**src/rtl/dma_mem_arbiter_pkg.sv**
```systemverilog
// Shared definitions for the DMA memory-port arbiter: default widths, requester
// limit and FSM state encoding.
package dma_mem_arbiter_pkg;

    localparam int DMA_AW       = 21;   // 2 MB NGS address space
    localparam int DMA_DW       = 8;
    localparam int DMA_MAX_NREQ = 8;

    typedef enum logic [1:0] {
        ST_IDLE = 2'd0,
        ST_BUSY = 2'd1,
        ST_DONE = 2'd2
    } state_t;

endpackage

```
**src/rtl/dma_mem_arbiter_rr_pick.sv**
```systemverilog
// Combinational round-robin picker: finds the first set bit of vec scanning
// upward from ptr+1 (wrapping), so the requester at ptr has lowest priority.
module dma_mem_arbiter_rr_pick
    import dma_mem_arbiter_pkg::*;
#(
    parameter  int NREQ = 4,
    localparam int PW   = $clog2(NREQ)
) (
    input  logic [NREQ-1:0] vec,
    input  logic [PW-1:0]   ptr,
    output logic            any,
    output logic [NREQ-1:0] idx_oh,
    output logic [PW-1:0]   idx
);

    logic [PW-1:0] j;

    // NOTE: every variable written here gets a default first, so no path leaves one unassigned (no latch).
    always_comb begin
        any = 1'b0;
        idx = '0;
        j   = '0;
        // Walk from the farthest candidate to the nearest; the last hit wins.
        for (int k = NREQ; k >= 1; k--) begin
            j = PW'((int'(ptr) + k) % NREQ);
            if (vec[j]) begin
                any = 1'b1;
                idx = j;
            end
        end
    end

    assign idx_oh = any ? (NREQ'(1) << idx) : '0;

endmodule

```
**src/rtl/dma_mem_arbiter.sv**
```systemverilog
// Round-robin arbiter sharing the single DMA memory port among NREQ engines;
// one access outstanding at a time, ack/dend pulses back to each requester.
module dma_mem_arbiter
    import dma_mem_arbiter_pkg::*;
#(
    parameter int NREQ = 4,
    parameter int AW   = DMA_AW,
    parameter int DW   = DMA_DW
) (
    input  logic             clk,
    input  logic             rst_n,
    input  logic [NREQ-1:0]    ena,
    input  logic [NREQ-1:0]    req,
    input  logic [NREQ*AW-1:0] req_addr,
    input  logic [NREQ*DW-1:0] req_wd,
    input  logic [NREQ-1:0]    req_rnw,
    output logic [NREQ-1:0]    ack,
    output logic [NREQ-1:0]    dend,
    output logic [DW-1:0]      rd_data,
    output logic               mem_req,
    output logic [AW-1:0]      mem_addr,
    output logic [DW-1:0]      mem_wd,
    output logic               mem_rnw,
    input  logic               mem_done,
    input  logic [DW-1:0]      mem_rd
);

    localparam int PW = $clog2(NREQ);

    state_t          state, state_nxt;
    logic [PW-1:0]   ptr;
    logic [PW-1:0]   gnt;
    logic            pick_any;
    logic [NREQ-1:0] pick_oh;
    logic [PW-1:0]   pick_idx;
    logic            grant;
    logic            finish;
    logic [AW-1:0]   sel_addr;
    logic [DW-1:0]   sel_wd;
    logic            sel_rnw;

    dma_mem_arbiter_rr_pick #(.NREQ(NREQ)) u_pick (
        .vec    (req & ena),
        .ptr    (ptr),
        .any    (pick_any),
        .idx_oh (pick_oh),
        .idx    (pick_idx)
    );

    // One-hot mux of the winner's access fields.
    always_comb begin
        sel_addr = '0;
        sel_wd   = '0;
        sel_rnw  = 1'b1;
        for (int i = 0; i < NREQ; i++) begin
            if (pick_oh[i]) begin
                sel_addr = req_addr[i*AW +: AW];
                sel_wd   = req_wd[i*DW +: DW];
                sel_rnw  = req_rnw[i];
            end
        end
    end

    // NOTE: registers use non-blocking assignments so every flop samples pre-edge values.
    always_ff @(posedge clk or negedge rst_n) begin
        if (!rst_n) state <= ST_IDLE;
        else        state <= state_nxt;
    end

    always_comb begin
        state_nxt = state;
        grant     = 1'b0;
        finish    = 1'b0;
        case (state)
            ST_IDLE: if (pick_any) begin
                grant     = 1'b1;
                state_nxt = ST_BUSY;
            end
            ST_BUSY: if (mem_done) begin
                finish    = 1'b1;
                state_nxt = ST_DONE;
            end
            // Dead cycle so a requester dropping req right after ack is not re-granted.
            ST_DONE: state_nxt = ST_IDLE;
            default: state_nxt = ST_IDLE;
        endcase
    end

    always_ff @(posedge clk or negedge rst_n) begin
        if (!rst_n) begin
            ptr      <= PW'(NREQ - 1);
            gnt      <= '0;
            ack      <= '0;
            dend     <= '0;
            mem_req  <= 1'b0;
            mem_rnw  <= 1'b1;
            mem_addr <= '0;
            mem_wd   <= '0;
            rd_data  <= '0;
        end else begin
            ack  <= grant ? pick_oh : '0;
            dend <= '0;
            if (grant) begin
                gnt      <= pick_idx;
                ptr      <= pick_idx;
                mem_addr <= sel_addr;
                mem_wd   <= sel_wd;
                mem_rnw  <= sel_rnw;
                mem_req  <= 1'b1;
            end
            if (finish) begin
                mem_req <= 1'b0;
                if (mem_rnw) rd_data <= mem_rd;
                // Access always completes; only the end pulse is withheld from a disabled requester.
                if (ena[gnt]) dend[gnt] <= 1'b1;
            end
        end
    end

endmodule

```
**config.mk**
```make
export PLATFORM = ihp-sg13g2
export DESIGN_NAME = dma_mem_arbiter
export DESIGN_NICKNAME = d
export VERILOG_FILES = /design/src/rtl/dma_mem_arbiter_pkg.sv /design/src/rtl/dma_mem_arbiter_rr_pick.sv /design/src/rtl/dma_mem_arbiter.sv
export SDC_FILE = /design/constraint.sdc
export NUM_CORES = 1
export LEC_CHECK = 0
export BUFFER_PORTS_ARGS = -buffer_cell sg13g2_buf_2
export CORE_AREA = 20 20 134 137
export CTS_CLUSTER_DIAMETER = 30
export DETAILED_ROUTE_END_ITERATION = 7
export DIE_AREA = 0 0 154 157
export PLACE_DENSITY = 0.76
export SLEW_MARGIN = 20
export SYNTH_ARGS = -nofsm -noshare
export SYNTH_HDL_FRONTEND = slang
export SYNTH_SLANG_ARGS = --single-unit
```
**constraint.sdc**
```tcl
create_clock -name clk -period 1.1 [get_ports clk]
set_input_delay 0.11 -clock clk [delete_from_list [all_inputs] [get_ports clk]]
set_output_delay 0.11 -clock clk [all_outputs]
set_load 0.01 [all_outputs]
```
==> impl_metrics.json, run 1 <==
{
  "yosys.area_share.simple_pct": 6.73,
  "synth_comb_area_leader": "multiplexers",
  "root_buffer": "buf_4",
  "crit_buf_inv": 2,
  "area_growth_pct": 51.4,
  "antenna_found_initial": 0,
  "grt_max_degree": 9,
  "path_class": "register to register",
  "die-height_um": 157,
  "drv_fanout": 0,
  "hold_path_class": "input port to register",
  "setup_violations": 30,
  "syn_inst": 188,
  "p_seq_share_pct": 50.1,
  "core-area_mm2": 0.0129,
  "cp_top_family": "multiplexers",
  "max_stage_delay_ns": 0.21,
  "nFillCells": 654,
  "ys.warnings.count": 1,
  "grt-ovfl-total": 0,
  "status": "finished with violations",
  "clock_power_share_pct": 9.6,
  "slew-limit-headroom_pct": 89.7,
  "worstPathArrival_ns": 1.34,
  "worst_slew_pin_slew_ns": 0.257,
  "critPathRequiredTime_ns": 1.22,
  "yosys.area.top_type": "dfrbpq_1",
  "routabilityCongestion": 0.624,
  "htreeDepth": 3,
  "syn-cell-area_mm2": 0.00520,
  "internal_power_uw": 6130,
  "chipWidth_um": 154,
  "taps": 0,
  "num_vias": 2393,
  "start_util_pct": 40.3,
  "p_leak_uw": 0.383,
  "final_util_pct": 61.0,
  "grt_pass1_vias": 2669,
  "end_kind": "register",
  "rows": 30,
  "setup_slack_ns": -0.120,
  "comb_power_share_pct": 40.2,
  "fin_crit_sh_pct": 111,
  "dieArea_mm2": 0.0242,
  "final_antenna_net_count": 0,
  "p_sw_share_pct": 22.8,
  "mappedNetlistNets": 327,
  "yosysSeqAreaShare_pct": 49.9,
  "cts.sinks": 53,
  "ys_ff_latch": 53,
  "drv_slew": 0,
  "final-hold-violation-count": 0,
  "drive_gt1_share_pct": 54.2,
  "vias_per_cell": 5.40,
  "path_cells": "nor2b_2 > a221oi_1 > nor2_2 > buf_8 > buf_16 > mux4_1 > mux2_1",
  "ios": 186,
  "synth_area_leaders": "dfrbpq_1 (50%), mux4_1 (21%), mux2_1 (14%), buf_8 (1.8%), buf_16 (1.7%)",
  "clock_skew_ns": 0.00826,
  "clkTransAtPathRegs_ns": 0.05,
  "cp_slowest_cell": "dfrbpq_2",
  "synth_mux_area_share_pct": 35.2,
  "clock.fmax_mhz": 820,
  "synth_cell_types": 27,
  "yosys.area.top_type_share_pct": 49.9,
  "pre_cts_ws_ns": -0.195,
  "rsz0062_at_grt": "yes",
  "clk_latency_ns": 0.24,
  "p_sw_uw": 1810,
  "syn_avg_cell_area_um2": 27.7,
  "tritoncts": "built",
  "wl_um": 14200,
  "finalCriticalPeriod_ns": 1.22,
  "synth_compound_area_share_pct": 2.40,
  "wl_per_cell_um": 32.0,
  "synth-xor-area-share_pct": 0,
  "drc_errors": 0,
  "grtUsageTotal_pct": 7.79,
  "drv_cap": 0,
  "grt_pass1_wl_um": 20300,
  "powerDensity_mw_per_mm2": 1010,
  "violations": "setup timing",
  "cts_buffers": 9,
  "layout.nets": 578,
  "clk_path_buf_depth": 2,
  "drt-pass1-iter-count": 4,
  "dp.final_hpwl_um": 12100,
  "peakVddDrop_mv": 13.0,
  "cp_max_fo": 8,
  "cp-start-kind": "register",
  "port_buffers": 185,
  "drtIter0Drc": 131,
  "num_antenna_cells": 0,
  "worst_hold_slack_ns": 0.0649
}
[flip-flops by register name, indices dropped and copies added (netlist names), 2 cells and up]
register / flops
gnt: 2
mem_wd: 8
state: 2
dend: 4
rd_data: 8
ptr: 2
mem_addr: 21
ack: 4
[synth_stat cells, drive strengths merged]
cell	count
nor2b	1
or3	3
and4	6
dfrbpq	53
mux2	40
a221oi	1
nor3	4
a21oi	3
o21ai	3
a22oi	4
nand3	3
nor2	5
and2	3
inv	6
or2	1
nand2	4
a21o	1
nand4	1
nand2b	1
nand3b	2
buf	14
mux4	29
[layer usage]
layer	track usage, %	vias up	wire, µm
Metal1	-	1312	-
Metal2	19.1	1045	7450
Metal3	12.9	36	6580
Metal4	0	0	151
Metal5	0	-	0
[final timing paths]
| kind | from | end | slack, ns | depth (start not counted) |
|---|---|---|---|---|
| max | ptr[0] | mem_addr[13] | -0.12 | 7 |
| min | mem_rd[5] | rd_data[5] | 0.06 | 2 |
| max reg2reg | ptr[0] | mem_addr[13] | -0.12 | 7 |
| min reg2reg | state[1] | state[0] | 0.27 | 1 |
| max in group asynchronous | rst_n | mem_addr[14] | 0.65 | 2 |
| min in group asynchronous | rst_n | mem_addr[12] | 0.11 | 1 |
[layout make-up]
class	count	area (µm²)	area share [%]
repair buffers	254	2730	34.7
inverters	6	32.7	0.415
multi-input cells	115	2340	29.8
flip-flops and latches	53	2600	33.0
clock buffers	12	152	1.94
clock inverters	3	16.3	0.207
[worst register-to-register path, delay by kind of cell (launching register included)]
family          cells  stage delay (ns)
compound gates      1             0.12
mux                 2             0.33
simple gates        2             0.25
buf+inv             2             0.21
flops               1             0.21
[power groups by stage]
stage	logic, µW	clock network, µW	registers, µW
floorplan	1550	0	4130
global placement	2900	0	4010
detailed placement	2940	0	4020
CTS	3130	797	3990
global route	3400	855	4050
finish	3200	765	3980
[what timing repair did]
action                                  in CTS  in global routing
pin swaps                                    3                  5
setup buffers                                7                  6
gates resized for setup                     20                 13
endpoints found under the setup margin      34                 34
gates cloned                                 0                  0
hold buffers                                 0                  0
[cells in the final DEF (no fill, tap or decap), types with 3 or more instances in the layout]
master,netlist,final
a22oi_1,4,4
and4_1,6,5
buf_1,2,37
buf_16,2,6
buf_2,4,193
buf_4,2,13
buf_8,4,17
dfrbpq_1,53,51
inv_1,6,9
mux2_1,40,40
mux4_1,29,29
nand2_1,4,4
nand3_1,3,3
nor2_1,5,3
nor3_2,0,3
o21ai_1,3,3
or3_1,3,3
[stage by stage]
step	std cells	cell area, µm²	TNS [ns]	total power, µW
after floorplan	188	5200	-0.491	5680
after global placement	415	7340	-3.61	6910
after detailed placement	415	7340	-4.32	6960
after CTS	437	7740	-2.64	7920
after global routing	443	7870	-4.55	8310
final	443	7870	-2.48	7940
[cells by family (layout without fill, tap and decap cells)]
| group | count (synthesis) | after routing |
|---|---|---|
| buffers and inverters | 20 | 275 |
| muxes | 69 | 69 |
| and+or+nand+nor | 34 | 34 |
| AOI/OAI and AO/OA | 12 | 12 |
| DFF | 53 | 53 |
Power figures use the tool's default switching activity.
==> inputs of run 2 (changes only) <==
ABC_AREA = 1   (was not set)
CORE_AREA = 20 20 132 135   (was 20 20 134 137)
DIE_AREA = 0 0 152 155   (was 0 0 154 157)
PLACE_DENSITY = 0.81   (was 0.76)
clock period = 1.17 ns   (was 1.1 ns; I/O delays follow)
==> run 2 against run 1 <==
The flow still finishes with violations (setup timing). Global-route usage is 1.8 points higher. Wire length is 23% higher. Die area is 2.6% lower. Critical path depth is 5 higher. Register-to-register slack worse by 0.25 ns. Critical endpoint is now mem_wd[5].
==> impl_metrics.json, run 2 <==
{
  "status": "finished with violations",
  "violations": "setup timing",
  "hold_buffers": 0,
  "synth_compound_area_share_pct": 10.5,
  "tritoncts": "built",
  "core-area_mm2": 0.0123,
  "min_path_cells": 3,
  "top_register": "mem_addr",
  "worst_slew_pin_slew_ns": 0.226,
  "rsz0062_at_grt": "yes",
  "reg2reg_depth": 12,
  "r2r_end": "mem_wd[5]",
  "grt_util_metal2_pct": 24.6,
  "htreeDepth": 3,
  "syn_inst": 446,
  "critPathRequiredTime_ns": 1.28,
  "grt-ovfl-total": 0,
  "setup_slack_ns": -0.370,
  "num_vias": 3740,
  "clock.fmax_mhz": 649,
  "final_util_pct": 72.4,
  "hold_end": "state[1]",
  "end_kind": "register",
  "rr_startpoint": "ptr[0]",
  "clk_path_buf_depth": 2,
  "yosys.area_share.simple_pct": 32.6,
  "finalCriticalPeriod_ns": 1.54,
  "cp-start-kind": "register",
  "synth_commonest_cells": "inv_1 (70), nor2_1 (66), o21ai_1 (60)",
  "yosysSeqAreaShare_pct": 44.2,
  "wl_per_cell_um": 24.3,
  "syn-cell-area_mm2": 0.00587,
  "ys_ff_latch": 53,
  "cp_max_fo": 6,
  "area_growth_pct": 51.1,
  "synth_cell_types": 23,
  "drv_slew": 0,
  "num_antenna_cells": 0,
  "drive_gt1_share_pct": 43.2,
  "slew-limit-headroom_pct": 91.0,
  "cts.sinks": 53,
  "instances_no_fill": 718,
  "vias_per_cell": 5.21,
  "ios": 186,
  "min-delay-start": "mem_done",
  "hold_path_class": "input port to register",
  "root_buffer": "buf_4",
  "grt.metal4_usage_pct": 0,
  "synth-xor-area-share_pct": 0.247,
  "grt_pass1_vias": 3785,
  "worstPathArrival_ns": 1.65,
  "grt.metal3_usage_pct": 15.1,
  "synth_comb_area_leader": "simple AND/OR/NAND/NOR gates",
  "die-height_um": 155,
  "synth_area_leaders": "dfrbpq_1 (44%), o21ai_1 (9.3%), nor2_1 (8.2%), inv_1 (6.5%), nand2_1 (6.1%)",
  "drv_cap": 0,
  "top_usage_layer": "Metal2",
  "routabilityCongestion": 0.632,
  "fin_crit_sh_pct": 132,
  "rows": 29,
  "drt-pass1-iter-count": 4,
  "taps": 0,
  "synth-main-ff-cell": "dfrbpq_1",
  "cts_buffers": 9,
  "rrSetupSlack_ns": -0.37,
  "drc_errors": 0,
  "drtIter0Drc": 211,
  "startpoint": "ptr[0]",
  "grt_max_degree": 9,
  "final_common_cell": "buf_2",
  "layout_common_cells": "buf_2 (198), inv_1 (69), nor2_1 (61)",
  "wl_um": 17400,
  "largest_reg_flops": 21,
  "syn_avg_cell_area_um2": 13.2,
  "drv_fanout": 0,
  "top_regs": "mem_addr (21), mem_wd (8), rd_data (8)",
  "clock_skew_ns": 0.00459,
  "clk_latency_ns": 0.23,
  "final_antenna_net_count": 0,
  "final-hold-violation-count": 0,
  "dp.final_hpwl_um": 14500,
  "post-synth-top-count-cell": "inv_1",
  "path_class": "register to register",
  "clkTransAtPathRegs_ns": 0.05,
  "layout.nets": 856,
  "start_util_pct": 47.9,
  "setup_violations": 37,
  "antenna_found_initial": 0,
  "chipWidth_um": 152,
  "synth_mux_area_share_pct": 2.47,
  "yosys.area.top_type": "dfrbpq_1",
  "dieArea_mm2": 0.0236,
  "port_buffers": 185,
  "grt_pass1_wl_um": 25600,
  "yosys.area.top_type_share_pct": 44.2,
  "dp.cells": 691,
  "mappedNetlistNets": 585,
  "ys.warnings.count": 1,
  "grtUsageTotal_pct": 9.62
}
## run 2: changes by cell type after synthesis, sizes merged, moves of 4 or more
cell | before | now
nor2 | 5 | 79
nand3 | 3 | 15
mux4 | 29 | 0
nor2b | 1 | 30
o21ai | 3 | 60
mux2 | 40 | 8
buf | 14 | 18
nor3 | 4 | 32
inv | 6 | 72
and4 | 6 | 0
a22oi | 4 | 0
nand2 | 4 | 64
## run 2: worst max path at each step
stage | end | cells past startpoint
2_1_floorplan | mem_addr[0] | 13
3_3_place_gp | mem_wd[6] | 12
3_5_place_dp | mem_addr[6] | 12
4_1_cts | mem_wd[2] | 13
5_1_grt | mem_wd[5] | 12
6_report | mem_wd[5] | 12
## run 2: critical path: stages (launching register included)
cell	delay [ns]
dfrbpq_2	0.23
xnor2_1	0.18
nand3_1	0.15
nand2_2	0.08
buf_1	0.08
nand3_1	0.08
nand2_2	0.09
nand2_2	0.07
buf_8	0.10
buf_2	0.09
o21ai_1	0.15
nor3_2	0.08
nor2_2	0.04
## run 2: cell families (layout without fill, tap and decap cells)
family                 count (synthesis)  count (layout)
flip-flops                            53              53
XOR/XNOR                               1               1
multiplexers                           8               8
AO/OA/AOI/OAI                         67              67
buffers and inverters                 90             362
AND/OR/NAND/NOR                      227             227
## run 2: cell type report
type / count / area (µm²)
timing repair buffer: 278 / 2820
inverter: 72 / 417
clock inverter: 3 / 16.3
clock buffer: 9 / 131
fill: 628 / 3390
sequential: 53 / 2600
multi-input combinational: 303 / 2890
## run 2: through the flow
step | setup WS (ns) | setup TNS (ns) | hold slack (ns) | cell area [µm²]
3_5_place_dp | -0.355 | -11.77 | 0.288 | 8200
2_1_floorplan | -0.168 | -3.77 | 0.211 | 5930
5_1_grt | -0.465 | -13.64 | 0.0580 | 8870
6_report | -0.370 | -9.35 | 0.0665 | 8870
4_1_cts | -0.292 | -9.01 | 0.0625 | 8650
3_3_place_gp | -0.267 | -8.74 | 0.283 | 8200
## run 2: timing repair
action / CTS / global route
hold endpoints to repair: 0 / 0
gates resized for setup: 34 / 28
gates cloned: 0 / 0
pin swaps: 11 / 22
setup buffers: 8 / 9
setup endpoints to repair: 40 / 40
## run 2: layer usage
metal / wire, µm / vias to the layer above / part of all wire [%]
Metal5: 0 / - / 0
Metal4: 557 / 0 / 3.2
Metal3: 7720 / 74 / 44
Metal2: 9140 / 1689 / 52
Metal1: - / 1977 / -
Power of run 2 is left out: the tool's default activity adds up to more than one toggle a clock period on the data nets, which glitch-free logic cannot reach.
==> inputs of run 3 (changes only) <==
BUFFER_PORTS_ARGS = -buffer_cell sg13g2_buf_4   (was -buffer_cell sg13g2_buf_2)
==> run 3 against run 2 <==
Clock-buffer cell count unchanged. Highest routed layer unchanged. Critical endpoint unchanged. Non-clock buffer count increased by 1. Sequential share of layout area shrank 2.6 points. The flow still finishes with violations (setup timing). Sequential cell count unchanged. Clock skew increased by 0.0015 ns.
==> impl_metrics.json, run 3 (synthesized netlist as in run 2, its figures left out) <==
{
  "ios": 186,
  "vias_per_cell": 5.21,
  "drive_gt1_share_pct": 40.8,
  "final_util_pct": 79.5,
  "fin_crit_sh_pct": 129,
  "num_antenna_cells": 0,
  "cp_max_fo": 6,
  "drc_errors": 0,
  "worstPathArrival_ns": 1.62,
  "finalCriticalPeriod_ns": 1.51,
  "rows": 29,
  "drt-pass1-iter-count": 4,
  "cts.sinks": 53,
  "routed-wl-metal4_um": 783,
  "cp_top_family": "simple AND/OR/NAND/NOR gates",
  "multiInputGateArea_mm2": 0.00283,
  "setup_slack_ns": -0.337,
  "num_vias": 3745,
  "root_buffer": "buf_4",
  "min_path_cells": 3,
  "regArea_mm2": 0.00260,
  "worst_slew_pin_slew_ns": 0.309,
  "nFillCells": 530,
  "r2r_end": "mem_wd[5]",
  "drv_cap": 0,
  "start_util_pct": 47.9,
  "largest_reg_flops": 21,
  "reg2reg_depth": 14,
  "path_class": "register to register",
  "clk_latency_ns": 0.23,
  "rsz0062_at_grt": "yes",
  "tritoncts": "built",
  "finalInstanceArea_mm2": 0.00975,
  "cts_buffers": 9,
  "wl_per_cell_um": 25.2,
  "clock_skew_ns": 0.00611,
  "hold_path_class": "input port to register",
  "rrSetupSlack_ns": -0.34,
  "setup_violations": 40,
  "grt_max_degree": 9,
  "taps": 0,
  "hold_end": "state[1]",
  "grt_pass1_wl_um": 27500,
  "final_common_cell": "buf_4",
  "max_stage_delay_ns": 0.23,
  "metal2_length_um": 9440,
  "dpl_cell_area_mm2": 0.00921,
  "core-area_mm2": 0.0123,
  "cp-start-kind": "register",
  "status": "finished with violations",
  "cpMostUsedCell": "nor2_2",
  "wl_um": 18100,
  "drtIter0Drc": 197,
  "top_register": "mem_addr",
  "drv_fanout": 0,
  "slew-limit-headroom_pct": 87.7,
  "clock.fmax_mhz": 663,
  "die-height_um": 155,
  "hold_buffers": 0,
  "area_growth_pct": 66.1,
  "layout.nets": 857,
  "grt-ovfl-total": 0,
  "drv_slew": 0,
  "violations": "setup timing",
  "routabilityCongestion": 0.633,
  "rr_startpoint": "ptr[0]",
  "dieArea_mm2": 0.0236,
  "clkTransAtPathRegs_ns": 0.05,
  "grtUsageTotal_pct": 10.6,
  "grt_pass1_vias": 3958,
  "chipWidth_um": 152,
  "clk_path_buf_depth": 2,
  "top_layer": "Metal4",
  "dp.final_hpwl_um": 15300,
  "cp_slowest_cell": "dfrbpq_2",
  "path_cells": "xnor2_1 > buf_1 > nor2_2 > nor2_1 > nand2_1 > nand3_1 > nand2_2 > nor2_2 > buf_8 > buf_8 > nand2_2 > o21ai_1 > nor3_2 > nor2_2",
  "top_regs": "mem_addr (21), mem_wd (8), rd_data (8)",
  "antenna_found_initial": 0,
  "critPathRequiredTime_ns": 1.28,
  "final_antenna_net_count": 0,
  "wl_metal3_um": 7900,
  "min-delay-start": "mem_done",
  "end_kind": "register",
  "htreeDepth": 3,
  "final-hold-violation-count": 0,
  "crit_buf_inv": 3,
  "layout_common_cells": "buf_4 (204), inv_1 (70), nor2_1 (62)",
  "port_buffers": 185
}
run 3: changes by cell type in the layout (fill, tap and decap cells not counted), sizes merged:
cell,change
buf,+1
run 3: area by class of cell:
type / count / share of cell area, %
inverter: 72 / 4.15
timing repair buffer: 279 / 38.6
clock buffer: 9 / 1.34
multi-input combinational: 303 / 29.1
sequential: 53 / 26.6
clock inverter: 3 / 0.167
run 3: worst max path at each step:
stage | end | depth (start not counted) | startpoint | slack (ns)
4_1_cts | mem_wd[0] | 13 | ptr[0] | -0.28
6_report | mem_wd[5] | 14 | ptr[0] | -0.34
3_5_place_dp | mem_wd[0] | 10 | ptr[0] | -0.40
2_1_floorplan | mem_addr[0] | 13 | ptr[0] | -0.17
5_1_grt | mem_addr[4] | 14 | ptr[0] | -0.46
3_3_place_gp | mem_wd[3] | 10 | ptr[0] | -0.35
run 3: per-stage QoR:
step | hold slack (ns) | TNS (ns) | cells | setup slack [ns]
final | 0.0605 | -10.68 | 719 | -0.337
after CTS | 0.0511 | -9.38 | 718 | -0.281
after detailed placement | 0.288 | -12.97 | 694 | -0.397
after global routing | 0.0452 | -15.60 | 719 | -0.457
after floorplan | 0.211 | -3.77 | 446 | -0.168
after global placement | 0.280 | -11.24 | 694 | -0.352
run 3: repair_timing:
action,CTS,global route
pin swaps,19,6
resized for setup,31,17
setup buffers,17,4
endpoints found under the setup margin,40,40
run 3: worst reg2reg max path: stages, from the launching register on:
cell and delay [ns]:
dfrbpq_2 0.23, xnor2_1 0.17, buf_1 0.12, nor2_2 0.04, nor2_1 0.06, nand2_1 0.08
nand3_1 0.06, nand2_2 0.10, nor2_2 0.14, buf_8 0.12, buf_8 0.08, nand2_2 0.04
o21ai_1 0.05, nor3_2 0.06, nor2_2 0.05
run 3: per-layer routing:
metal | track usage, % | vias to the layer above
Metal5 | 0 | -
Metal4 | 0.474 | 0
Metal3 | 16.4 | 127
Metal2 | 26.8 | 1631
Metal1 | - | 1987
Power of run 3 is left out for the same reason.
